--- config.mk ---
export PLATFORM = asap7
export DESIGN_NAME = red_arbiter
export DESIGN_NICKNAME = d
export VERILOG_FILES = /design/src/rtl/red_arbiter.sv
export SDC_FILE = /design/constraint.sdc
export NUM_CORES = 1
export LEC_CHECK = 0
export ABC_AREA = 0
export BUFFER_PORTS_ARGS = -buffer_cell BUFx2_ASAP7_75t_R
export CORE_ASPECT_RATIO = 1.75
export CORE_UTILIZATION = 45
export CORNER = BC
export CTS_BUF_LIST = BUFx16f_ASAP7_75t_R
export DETAILED_ROUTE_END_ITERATION = 16
export PLACE_DENSITY = 0.84
export REMOVE_ABC_BUFFERS = 1
export SKIP_CTS_REPAIR_TIMING = 1
export SYNTH_ARGS = -nofsm -noshare
export SYNTH_HDL_FRONTEND = slang
export SYNTH_SLANG_ARGS = --single-unit
--- constraint.sdc ---
# times in ps, capacitances in fF
create_clock -name clk -period 230 [get_ports clk]
set_clock_uncertainty 5 [all_clocks]
set_input_delay 11.5 -clock clk [delete_from_list [all_inputs] [get_ports clk]]
set_output_delay 11.5 -clock clk [all_outputs]
set_load 2 [all_outputs]
--- src/rtl/red_arbiter.sv ---
// red_arbiter: two-requester round-robin front end for a shared
// GF(2) polynomial reduction unit, with timeout and grade checking.
module red_arbiter #(
  parameter int DATA_WIDTH = 4,
  parameter int TIMEOUT    = 2*DATA_WIDTH+8
) (
  input  logic                          clk,
  input  logic                          rst_n,
  input  logic                          req0_valid,
  output logic                          req0_ready,
  input  logic [2*DATA_WIDTH-1:0]       req0_poly,
  input  logic [$clog2(DATA_WIDTH):0]   req0_grade,
  input  logic [DATA_WIDTH:0]           req0_prim,
  input  logic                          req1_valid,
  output logic                          req1_ready,
  input  logic [2*DATA_WIDTH-1:0]       req1_poly,
  input  logic [$clog2(DATA_WIDTH):0]   req1_grade,
  input  logic [DATA_WIDTH:0]           req1_prim,
  output logic                          rsp0_valid,
  input  logic                          rsp0_ready,
  output logic                          rsp1_valid,
  input  logic                          rsp1_ready,
  output logic [DATA_WIDTH-1:0]         rsp_data,
  output logic                          rsp_err,
  output logic                          red_op_enable,
  output logic [$clog2(DATA_WIDTH):0]   red_grade,
  output logic [DATA_WIDTH:0]           red_prim,
  output logic [2*DATA_WIDTH-1:0]       red_poly,
  input  logic [DATA_WIDTH-1:0]         red_out,
  input  logic                          red_op_finish
);

  localparam int W  = DATA_WIDTH;
  localparam int GW = $clog2(W) + 1;
  localparam int CW = $clog2(TIMEOUT + 1);

  localparam logic [GW-1:0] GMIN  = GW'(2);
  localparam logic [GW-1:0] GMAX  = GW'(W);
  localparam logic [CW-1:0] CLAST = CW'(TIMEOUT - 1);

  typedef enum logic [1:0] {
    S_IDLE,
    S_LOAD,
    S_RUN,
    S_RESP
  } state_t;

  state_t          state_q, state_d;
  logic            rr_q, rr_d;
  logic            own_q, own_d;
  logic [CW-1:0]   cnt_q, cnt_d;
  logic [W-1:0]    data_q, data_d;
  logic            err_q, err_d;
  logic [2*W-1:0]  poly_q, poly_d;
  logic [GW-1:0]   grade_q, grade_d;
  logic [W:0]      prim_q, prim_d;

  logic            gnt0, gnt1;
  logic [2*W-1:0]  cap_poly;
  logic [GW-1:0]   cap_grade;
  logic [W:0]      cap_prim;
  logic            bad_grade;
  logic            own_ready;

  // Round-robin grant, only offered while idle and out of reset
  always_comb begin
    gnt0 = 1'b0;
    gnt1 = 1'b0;
    if (rst_n && state_q == S_IDLE) begin
      if (req0_valid && req1_valid) begin
        gnt0 = !rr_q;
        gnt1 = rr_q;
      end else begin
        gnt0 = req0_valid;
        gnt1 = req1_valid;
      end
    end
  end

  assign cap_poly  = gnt1 ? req1_poly  : req0_poly;
  assign cap_grade = gnt1 ? req1_grade : req0_grade;
  assign cap_prim  = gnt1 ? req1_prim  : req0_prim;
  assign bad_grade = (cap_grade < GMIN) || (cap_grade > GMAX);
  assign own_ready = own_q ? rsp1_ready : rsp0_ready;

  // Next-state and datapath update for the arbiter FSM
  always_comb begin
    state_d = state_q;
    rr_d    = rr_q;
    own_d   = own_q;
    cnt_d   = cnt_q;
    data_d  = data_q;
    err_d   = err_q;
    poly_d  = poly_q;
    grade_d = grade_q;
    prim_d  = prim_q;
    unique case (state_q)
      S_IDLE: begin
        if (gnt0 || gnt1) begin
          own_d   = gnt1;
          poly_d  = cap_poly;
          grade_d = cap_grade;
          prim_d  = cap_prim;
          if (bad_grade) begin
            data_d  = '0;
            err_d   = 1'b1;
            state_d = S_RESP;
          end else begin
            state_d = S_LOAD;
          end
        end
      end
      S_LOAD: begin
        cnt_d   = '0;
        state_d = S_RUN;
      end
      S_RUN: begin
        if (red_op_finish) begin
          data_d  = red_out;
          err_d   = 1'b0;
          state_d = S_RESP;
        end else if (cnt_q == CLAST) begin
          data_d  = '0;
          err_d   = 1'b1;
          state_d = S_RESP;
        end else begin
          cnt_d = cnt_q + 1'b1;
        end
      end
      S_RESP: begin
        if (own_ready) begin
          rr_d    = !own_q;
          state_d = S_IDLE;
        end
      end
      default: state_d = S_IDLE;
    endcase
  end

  // State and capture registers with synchronous active-low reset
  always_ff @(posedge clk) begin
    if (!rst_n) begin
      state_q <= S_IDLE;
      rr_q    <= 1'b0;
      own_q   <= 1'b0;
      cnt_q   <= '0;
      data_q  <= '0;
      err_q   <= 1'b0;
      poly_q  <= '0;
      grade_q <= '0;
      prim_q  <= '0;
    end else begin
      state_q <= state_d;
      rr_q    <= rr_d;
      own_q   <= own_d;
      cnt_q   <= cnt_d;
      data_q  <= data_d;
      err_q   <= err_d;
      poly_q  <= poly_d;
      grade_q <= grade_d;
      prim_q  <= prim_d;
    end
  end

  assign req0_ready    = gnt0;
  assign req1_ready    = gnt1;
  assign rsp0_valid    = rst_n && state_q == S_RESP && !own_q;
  assign rsp1_valid    = rst_n && state_q == S_RESP && own_q;
  assign red_op_enable = rst_n && state_q == S_RUN;
  assign rsp_data      = data_q;
  assign rsp_err       = err_q;
  assign red_poly      = poly_q;
  assign red_grade     = grade_q;
  assign red_prim      = prim_q;

endmodule

==> results.ini, run 1 <==
[outcome]
status=finished, final reports clean

[global_route]
grt_pass1_wl_um=889
grt-ovfl-total=0
grt_util_all_layers_pct=7.56
grt_max_degree=32
grt_pass1_vias=2120

[timing]
relSlewSlack_pct=82.3
hold_viol=0
worst_slew_pin_slew_ps=56.5
finalSetupViolCount=0
rsz0062_at_grt=false
fin_setup_tns_ps=0
clock.fmax_ghz=4.97
timing.final.crit_share_pct=87.4
layout_min_cycle_time_ps=201
maxSlewViolCount=0
worst_hold_slack_ps=0.660

[final_layout]
syn_to_final_growth_pct=37.1
fill_cells=321
layout.nets=342
final_cell_area_um2=34.2
antenna_cells=0
drive_above_1_share_pct=52.0

[die]
die_width_um=7.63
core_area_um2=54.1
rows=36
die_h_um=11.9
top_level_ports=69
start_util_pct=46.2
dieArea_um2=90.5

[clocking]
cts_buffers=5
cts_sinks=30
clk_path_buf_depth=2
clk_latency_ps=31
cts.clk_slew.worst_paths_ps=7
h-tree-depth=2
cts-root-buf=BUFx16f
cts_tree=done

[detailed_routing]
wl_per_cell_um=1.49
antenna_left=0
viasPerCell=5.74
drtIter0Drc=14
drt-pass1-iter-count=3
wl_m4_um=48
wl_um=555
wl_m3_um=283
drt-m2-wl_um=179
drcViolationCount=0
vias=2134

[logic_synthesis]
synth.cell_area_um2=25.0
ys_seq_area_share_pct=35.0
synthCells=214
ys_types=24
synth_seq_cells=30
syn_area_per_cell_um2=0.117
yosysWarnings=1

[setup_path]
end_kind=output port
crit_type=reg2out
worstPathMaxFanout=18
crit_required_ps=214
worstPathArrival_ps=185
critPathLaunchType=flip-flop

[job]
maxCapViolations=0

[power]
powerDensity_nw_per_um2=24500
vdd_drop_max_mv=11.9
leakagePower_nw=22.6

[worst_hold_path]
hp-class=in2reg

[placed_design]
place_area_um2=31.4
gp_congestion=0.496
io_buffers=68
dp_hpwl_um=425

-- cells in the final DEF, fill, tap and decap left out, types with 5 or more instances in the layout --
master    synthesis  final
BUFx2             5     83
INVx1            37     38
DFFHQNx1         30     30
OA211x2          21     21
AND2x2           19     19
NOR2x1           18     18
OR3x1            18     18
OA21x2           12     12
AND3x1           11     11
NAND2x1           8      8
OAI21x1           5      5
OR2x2             5      5
BUFx16f           0      5
BUFx3             0      5
-- cells in the mapped netlist, drive strengths merged --
library cell | n | share of area, %
NAND3 | 1 | 0.64
NOR2 | 18 | 6.3
OR2 | 5 | 1.8
NAND2 | 8 | 2.8
OAI21 | 5 | 2.3
INV | 38 | 6.7
OR4 | 3 | 1.2
OR5 | 1 | 0.47
OA211 | 21 | 9.8
BUF | 11 | 5.0
AND3 | 12 | 4.3
AND4 | 3 | 1.2
XOR2 | 1 | 0.64
DFFHQN | 30 | 35
AO21 | 3 | 1.1
AO221 | 1 | 0.58
OA21 | 12 | 4.9
OR3 | 18 | 6.3
AND2 | 19 | 6.7
AOI21 | 2 | 0.93
AOI211 | 2 | 1.4
-- worst max-delay path, stage by stage (launching register included) --
cell	delay (ps)
DFFHQNx1	47
NAND2x1	11
NAND3x1	32
INVx2	34
BUFx2	26
-- flip-flops by register name, summed over array words and instances (netlist names) --
name,count
red_prim,5
cnt_q,5
rsp_err,1
red_poly,8
red_grade,3
state_q,2
rr_q,1
own_q,1
rsp_data,4
-- power breakdown --
part	switching [mW]	internal [mW]
sequential	0.0226	0.249
clock	0.0916	0.201
combinational	0.127	0.149
total	0.241	0.599
-- cells by family after synthesis --
kind of cell | count (synthesis) | share of synthesized area (%)
simple gates | 88 | 31.6
buf+inv | 49 | 11.7
xor+xnor | 1 | 0.642
compound gates | 46 | 21.0
flops | 30 | 35.0
-- final timing paths --
check | from | end | slack (ps) | depth (start not counted)
min reg2reg | rsp_err | rsp_err | 35 | 1
max reg2reg | state_q[1] | red_poly[0] | 31 | 6
min | req1_grade[2] | red_grade[2] | 0.7 | 2
max | rr_q | req1_ready | 29 | 4
-- cell type report --
type	instances	area, um2	share of cell area [%]
multi-input combinational	135	13.3	38.9
sequential	30	8.75	25.6
timing repair buffer	89	6.63	19.4
tap	72	2.10	6.13
inverter	38	1.68	4.90
clock buffer	5	1.60	4.68
clock inverter	3	0.160	0.468
-- per-stage QoR --
step	cells	utilization [%]	total power, mW	setup slack, ps
3_5_place_dp	349	58.0	0.546	31.1
3_3_place_gp	349	58.0	0.543	33.2
4_1_cts	357	61.3	0.838	30.6
5_1_grt	372	63.3	0.863	22.1
2_1_floorplan	203	-	0.471	10.8
6_report	372	63.3	0.840	28.9
-- layer usage --
metal  up-vias  track usage, %  part of all wire [%]
M1         879               -                     -
M2        1108            13.6                    32
M3         106            16.6                    51
M4          41            2.93                   8.6
M5           0            3.61                   7.7
M6           0               0                     0
M7           -               0                     0
No activity file was read; power rests on OpenSTA's default activity.
==> run 2, diff against run 1 <==
--- a/config.mk
+++ b/config.mk
@@ -8,11 +8,11 @@
 export ABC_AREA = 0
 export BUFFER_PORTS_ARGS = -buffer_cell BUFx2_ASAP7_75t_R
 export CORE_ASPECT_RATIO = 1.75
-export CORE_UTILIZATION = 45
+export CORE_UTILIZATION = 51
 export CORNER = BC
 export CTS_BUF_LIST = BUFx16f_ASAP7_75t_R
 export DETAILED_ROUTE_END_ITERATION = 16
-export PLACE_DENSITY = 0.84
+export PLACE_DENSITY = 0.92
 export REMOVE_ABC_BUFFERS = 1
 export SKIP_CTS_REPAIR_TIMING = 1
 export SYNTH_ARGS = -nofsm -noshare
==> run 2 against run 1 <==
- the flow now finishes with violations (hold timing)
- critical path type is now reg2reg
- power is essentially flat
- clock-buffer cell count stayed put
- global-route usage rose by 0.92 points
- die area shrank 9.3%
- final cell count decreased by 1.6%
- sequential power about the same
- non-clock buffer count did not move
- final area decreased by 0.51%
- utilization grew 9.7 points
- routed wire length is 2.3% higher
- critical path depth rose by 2
- largest cell class unchanged
==> results.ini, run 2 (synthesis results as in run 1) <==
[global_route]
grt_pass1_vias=2114  ; -0.28%
grt_pass1_wl_um=885  ; -0.45%
grt_util_all_layers_pct=8.49  ; +0.92 points
grt_max_degree=32  ; unchanged
grt-ovfl-total=0  ; unchanged

[die]
die_width_um=7.29  ; -4.5%
die_h_um=11.3  ; -5.0%
dieArea_um2=82.0  ; -9.3%
rows=33  ; -8.3%
start_util_pct=53.5  ; +7.3 points
core_area_um2=46.7  ; -14%
top_level_ports=69  ; unchanged

[outcome]
violations=hold timing
status=finished, violations left

[final_layout]
final_cell_mix=83 x BUFx2, 38 x INVx1, 30 x DFFHQNx1
instances_no_fill=366  ; -1.6%
antenna_cells=0  ; unchanged
largest_reg_flops=8  ; unchanged
layout.nets=342  ; unchanged
syn_to_final_growth_pct=36.4
utilization_pct=73.0  ; +9.7 points
final_cell_area_um2=34.1  ; -0.51%
drive_above_1_share_pct=52.0  ; unchanged
final_common_cell=BUFx2

[clocking]
cts-root-buf=BUFx16f
clk_path_buf_depth=2  ; unchanged
h-tree-depth=2  ; unchanged
cts_tree=done
clk_latency_ps=31  ; about the same
cts.clk_slew.worst_paths_ps=7  ; about the same
cts_sinks=30  ; unchanged
cts_buffers=5  ; unchanged

[setup_path]
timing.critical_path.buf_inv=1  ; -1
slowest_stage=OA211x2
critPathLaunchType=flip-flop
crit_top_cell=OA211x2
end_kind=flip-flop
worstPathArrival_ps=221  ; +36 ps
worstPathMaxFanout=25  ; +7
crit_required_ps=250  ; +37 ps
cp_cell_sequence=AND3x2 > OA211x2 > BUFx6f > AND2x2 > OR3x1 > OA211x2
crit_type=reg2reg
crit_family=compound AO/OA/AOI/OAI gates
max_stage_delay_ps=39  ; -8 ps

[timing]
rsz0062_at_grt=false
worst_hold_slack_ps=-0.146  ; -0.806 ps
hold_viol=1  ; +1
maxSlewViolCount=0  ; unchanged
finalSetupViolCount=0  ; unchanged
timing.final.crit_share_pct=87.3  ; -0.11 points
layout_min_cycle_time_ps=201  ; -0.242 ps
setup_ws_ps=29.2  ; +0.242 ps
worst_slew_pin_slew_ps=56.5  ; -0.0114 ps
clock.fmax_ghz=4.98  ; +0.12%
relSlewSlack_pct=82.3  ; about the same
fin_setup_tns_ps=0  ; unchanged

[detailed_routing]
wl_per_cell_um=1.55  ; +4.0%
drcViolationCount=0  ; unchanged
vias=2140  ; +0.28%
viasPerCell=5.85  ; +1.9%
antenna_left=0  ; unchanged
drt-pass1-iter-count=3  ; unchanged
wl_um=568  ; +2.3%
drtIter0Drc=24  ; +10

[power]
clkPwrFrac_pct=34.8  ; about the same
swShare_pct=28.8  ; +0.088 points
p_int_uw=598  ; about the same
pwr-share-seq_pct=32.4  ; about the same
comb_power_share_pct=32.8  ; about the same
total_power_uw=841  ; about the same
powerDensity_nw_per_um2=24700  ; +0.58%
p_sw_uw=242  ; +0.38%
leakagePower_nw=22.7  ; +0.24%
vdd_drop_max_mv=11.8  ; -0.92%

[worst_hold_path]
hp-class=in2reg

[placed_design]
place_area_um2=31.2  ; -0.56%
io_buffers=68  ; unchanged
dp.cells=343  ; -1.7%
dp_hpwl_um=417  ; -2.1%
pre_cts_ws_ps=30.1  ; -1.07 ps
gp_congestion=0.479  ; -3.5%

[job]
maxCapViolations=0  ; unchanged

run 2: cell counts in the layout (fill, tap and decap cells not counted):
Identical to the previous run, type by type.
run 2: final timing paths:
path                      start            to  slack [ps]  cells after the start
setup / recovery     state_q[0]   red_prim[3]          29                      6
hold reg to reg         rsp_err       rsp_err          35                      1
hold / removal    req1_grade[1]  red_grade[1]        -0.1                      3
setup reg to reg     state_q[0]   red_prim[3]          29                      6
run 2: cell type report:
cell class,instances,area [um2]
fill,228,12.6
inverter,38,1.68
sequential,30,8.75
multi-input combinational,135,13.3
tap,66,1.92
timing repair buffer,89,6.63
clock inverter,3,0.160
clock buffer,5,1.60
run 2: worst min-delay path: cells and delay by family:
kind,cells,cell delay (ps)
AOI/OAI and AO/OA,1,13
buffers and inverters,2,20
run 2: per-layer routing:
metal	global-route usage (%)	up-vias	wire, um
M7	0	-	0
M5	5.13	0	43
M2	15.1	1086	176
M1	-	879	-
M4	3.04	41	57
M6	0	0	0
M3	18.0	134	291
run 2: power groups by stage:
| stage | registers [mW] | logic, mW | clock network, mW |
|---|---|---|---|
| 5_1_grt | 0.274 | 0.288 | 0.301 |
| 3_5_place_dp | 0.276 | 0.269 | 0 |
| 4_1_cts | 0.272 | 0.271 | 0.294 |
| 2_1_floorplan | 0.278 | 0.193 | 0 |
| 3_3_place_gp | 0.275 | 0.266 | 0 |
| 6_report | 0.272 | 0.276 | 0.293 |
==> run 3, diff against run 2 <==
--- a/config.mk
+++ b/config.mk
@@ -7,7 +7,7 @@
 export LEC_CHECK = 0
 export ABC_AREA = 0
 export BUFFER_PORTS_ARGS = -buffer_cell BUFx2_ASAP7_75t_R
-export CORE_ASPECT_RATIO = 1.75
+export CAP_MARGIN = 20
 export CORE_UTILIZATION = 51
 export CORNER = BC
 export CTS_BUF_LIST = BUFx16f_ASAP7_75t_R
==> run 3 against run 2 <==
- the flow now finishes without violations
- clock power barely moved
- via count rose by 4.5%
- clock-buffer cell count did not move
- largest power group unchanged
- largest cell class unchanged
- critical path depth fell by 2
==> results.ini, run 3 (synthesis results as in run 1) <==
[placed_design]
place_area_um2=30.8  ; -1.3%
gp_congestion=0.562  ; +17%
io_buffers=68  ; unchanged
dp_hpwl_um=414  ; -0.65%
pre_cts_ws_ps=34.9  ; +4.88 ps
dp.cells=327  ; -4.7%

[detailed_routing]
drt-pass1-iter-count=4  ; +1
antenna_left=0  ; unchanged
drtIter0Drc=27  ; +13%
drcViolationCount=0  ; unchanged
wl_per_cell_um=1.68  ; +8.0%
vias=2236  ; +4.5%
viasPerCell=6.41  ; +9.6%
wl_um=585  ; +3.0%

[setup_path]
timing.critical_path.buf_inv=2  ; +1
slowest_stage=DFFHQNx1
crit_required_ps=214  ; -37 ps
worstPathArrival_ps=182  ; -39 ps
end_kind=output port
crit_family=buffers and inverters
crit_type=reg2out
worstPathMaxFanout=18  ; -28%
r2r_setup_slack_ps=39  ; +10 ps
critPathLaunchType=flip-flop
cp_cell_sequence=NAND2x1 > NAND3x1 > INVx2 > BUFx2
max_stage_delay_ps=46  ; +7 ps

[die]
rows=25  ; -24%
dieArea_um2=80.9  ; -1.3%
die_width_um=9.00  ; +23%
core_area_um2=47.0  ; +0.75%
top_level_ports=69  ; unchanged
start_util_pct=53.1  ; -0.40 points
die_h_um=9.00  ; -20%

[worst_hold_path]
hp-class=in2reg

[clocking]
cts_sinks=30  ; unchanged
h-tree-depth=2  ; unchanged
cts_buffers=5  ; unchanged
cts-root-buf=BUFx16f
clk_path_buf_depth=2  ; unchanged
cts_tree=done
cts.clk_slew.worst_paths_ps=7  ; about the same
clk_latency_ps=31  ; about the same

[power]
total_power_uw=842  ; +0.16%
vdd_drop_max_mv=7.05  ; -40%
powerDensity_nw_per_um2=25000  ; +1.5%
leakagePower_nw=22.7  ; +0.12%

[final_layout]
fill_cells=235  ; +3.1%
utilization_pct=71.5  ; -1.5 points
drive_above_1_share_pct=52.2  ; +0.17 points
final_common_cell=BUFx2
largest_reg_flops=8  ; unchanged
instances_no_fill=349  ; -4.6%
syn_to_final_growth_pct=34.6
final_cell_area_um2=33.6  ; -1.3%
final_cell_mix=83 x BUFx2, 37 x INVx1, 30 x DFFHQNx1
antenna_cells=0  ; unchanged
layout.nets=342  ; unchanged

[global_route]
grt_util_all_layers_pct=8.49  ; about the same
grt_pass1_vias=2084  ; -1.4%
grt_max_degree=32  ; unchanged
grt-ovfl-total=0  ; unchanged
grt_pass1_wl_um=856  ; -3.3%

[timing]
maxSlewViolCount=0  ; unchanged
clock.fmax_ghz=5.03  ; +1.0%
relSlewSlack_pct=82.3  ; -0.083 points
layout_min_cycle_time_ps=199  ; -2.00 ps
timing.final.crit_share_pct=86.5  ; -0.87 points
finalSetupViolCount=0  ; unchanged
worst_hold_slack_ps=1.50  ; +1.65 ps
rsz0062_at_grt=false
worst_slew_pin_slew_ps=56.8  ; +0.266 ps
setup_ws_ps=31.2  ; +2.00 ps
hold_viol=0  ; -1
fin_setup_tns_ps=0  ; unchanged

[job]
maxCapViolations=0  ; unchanged

[outcome]
status=finished, final reports clean

[run 3: cell types whose count changed in the layout (fill, tap and decap cells not counted)]
cell,before,now
BUFx3,5,4
BUFx6f,1,2
INVx1,38,37
INVx2,3,2
INVx3,0,1
[run 3: worst paths after layout]
kind | from | end | cells past startpoint
worst min register to register | rsp_err | rsp_err | 1
worst max-delay path | rr_q | req1_ready | 4
worst min-delay path | req1_grade[2] | red_grade[2] | 2
worst max register to register | rr_q | rsp_data[1] | 5
[run 3: power breakdown]
group          switching [mW]  total [mW]  internal [mW]
Clock                  0.0900       0.291          0.201
Combinational           0.130       0.280          0.150
Sequential             0.0224       0.271          0.249
Total                   0.242       0.842          0.600
[run 3: layout make-up]
cell class / instances / area, um2 / share of cell area, %
clock buffers: 5 / 1.60 / 4.77
clock inverters: 2 / 0.131 / 0.390
inverters: 38 / 1.68 / 4.99
multi-input cells: 135 / 13.3 / 39.6
flip-flops and latches: 30 / 8.75 / 26.0
well taps: 50 / 1.46 / 4.34
repair buffers: 89 / 6.69 / 19.9
[run 3: routing by layer]
layer | vias up | wire, um | GRT usage [%]
M1 | 878 | - | -
M5 | 0 | 50 | 4.89
M2 | 1127 | 187 | 16.6
M6 | 0 | 0 | 0
M3 | 178 | 288 | 16.7
M7 | - | 0 | 0
M4 | 53 | 59 | 3.46
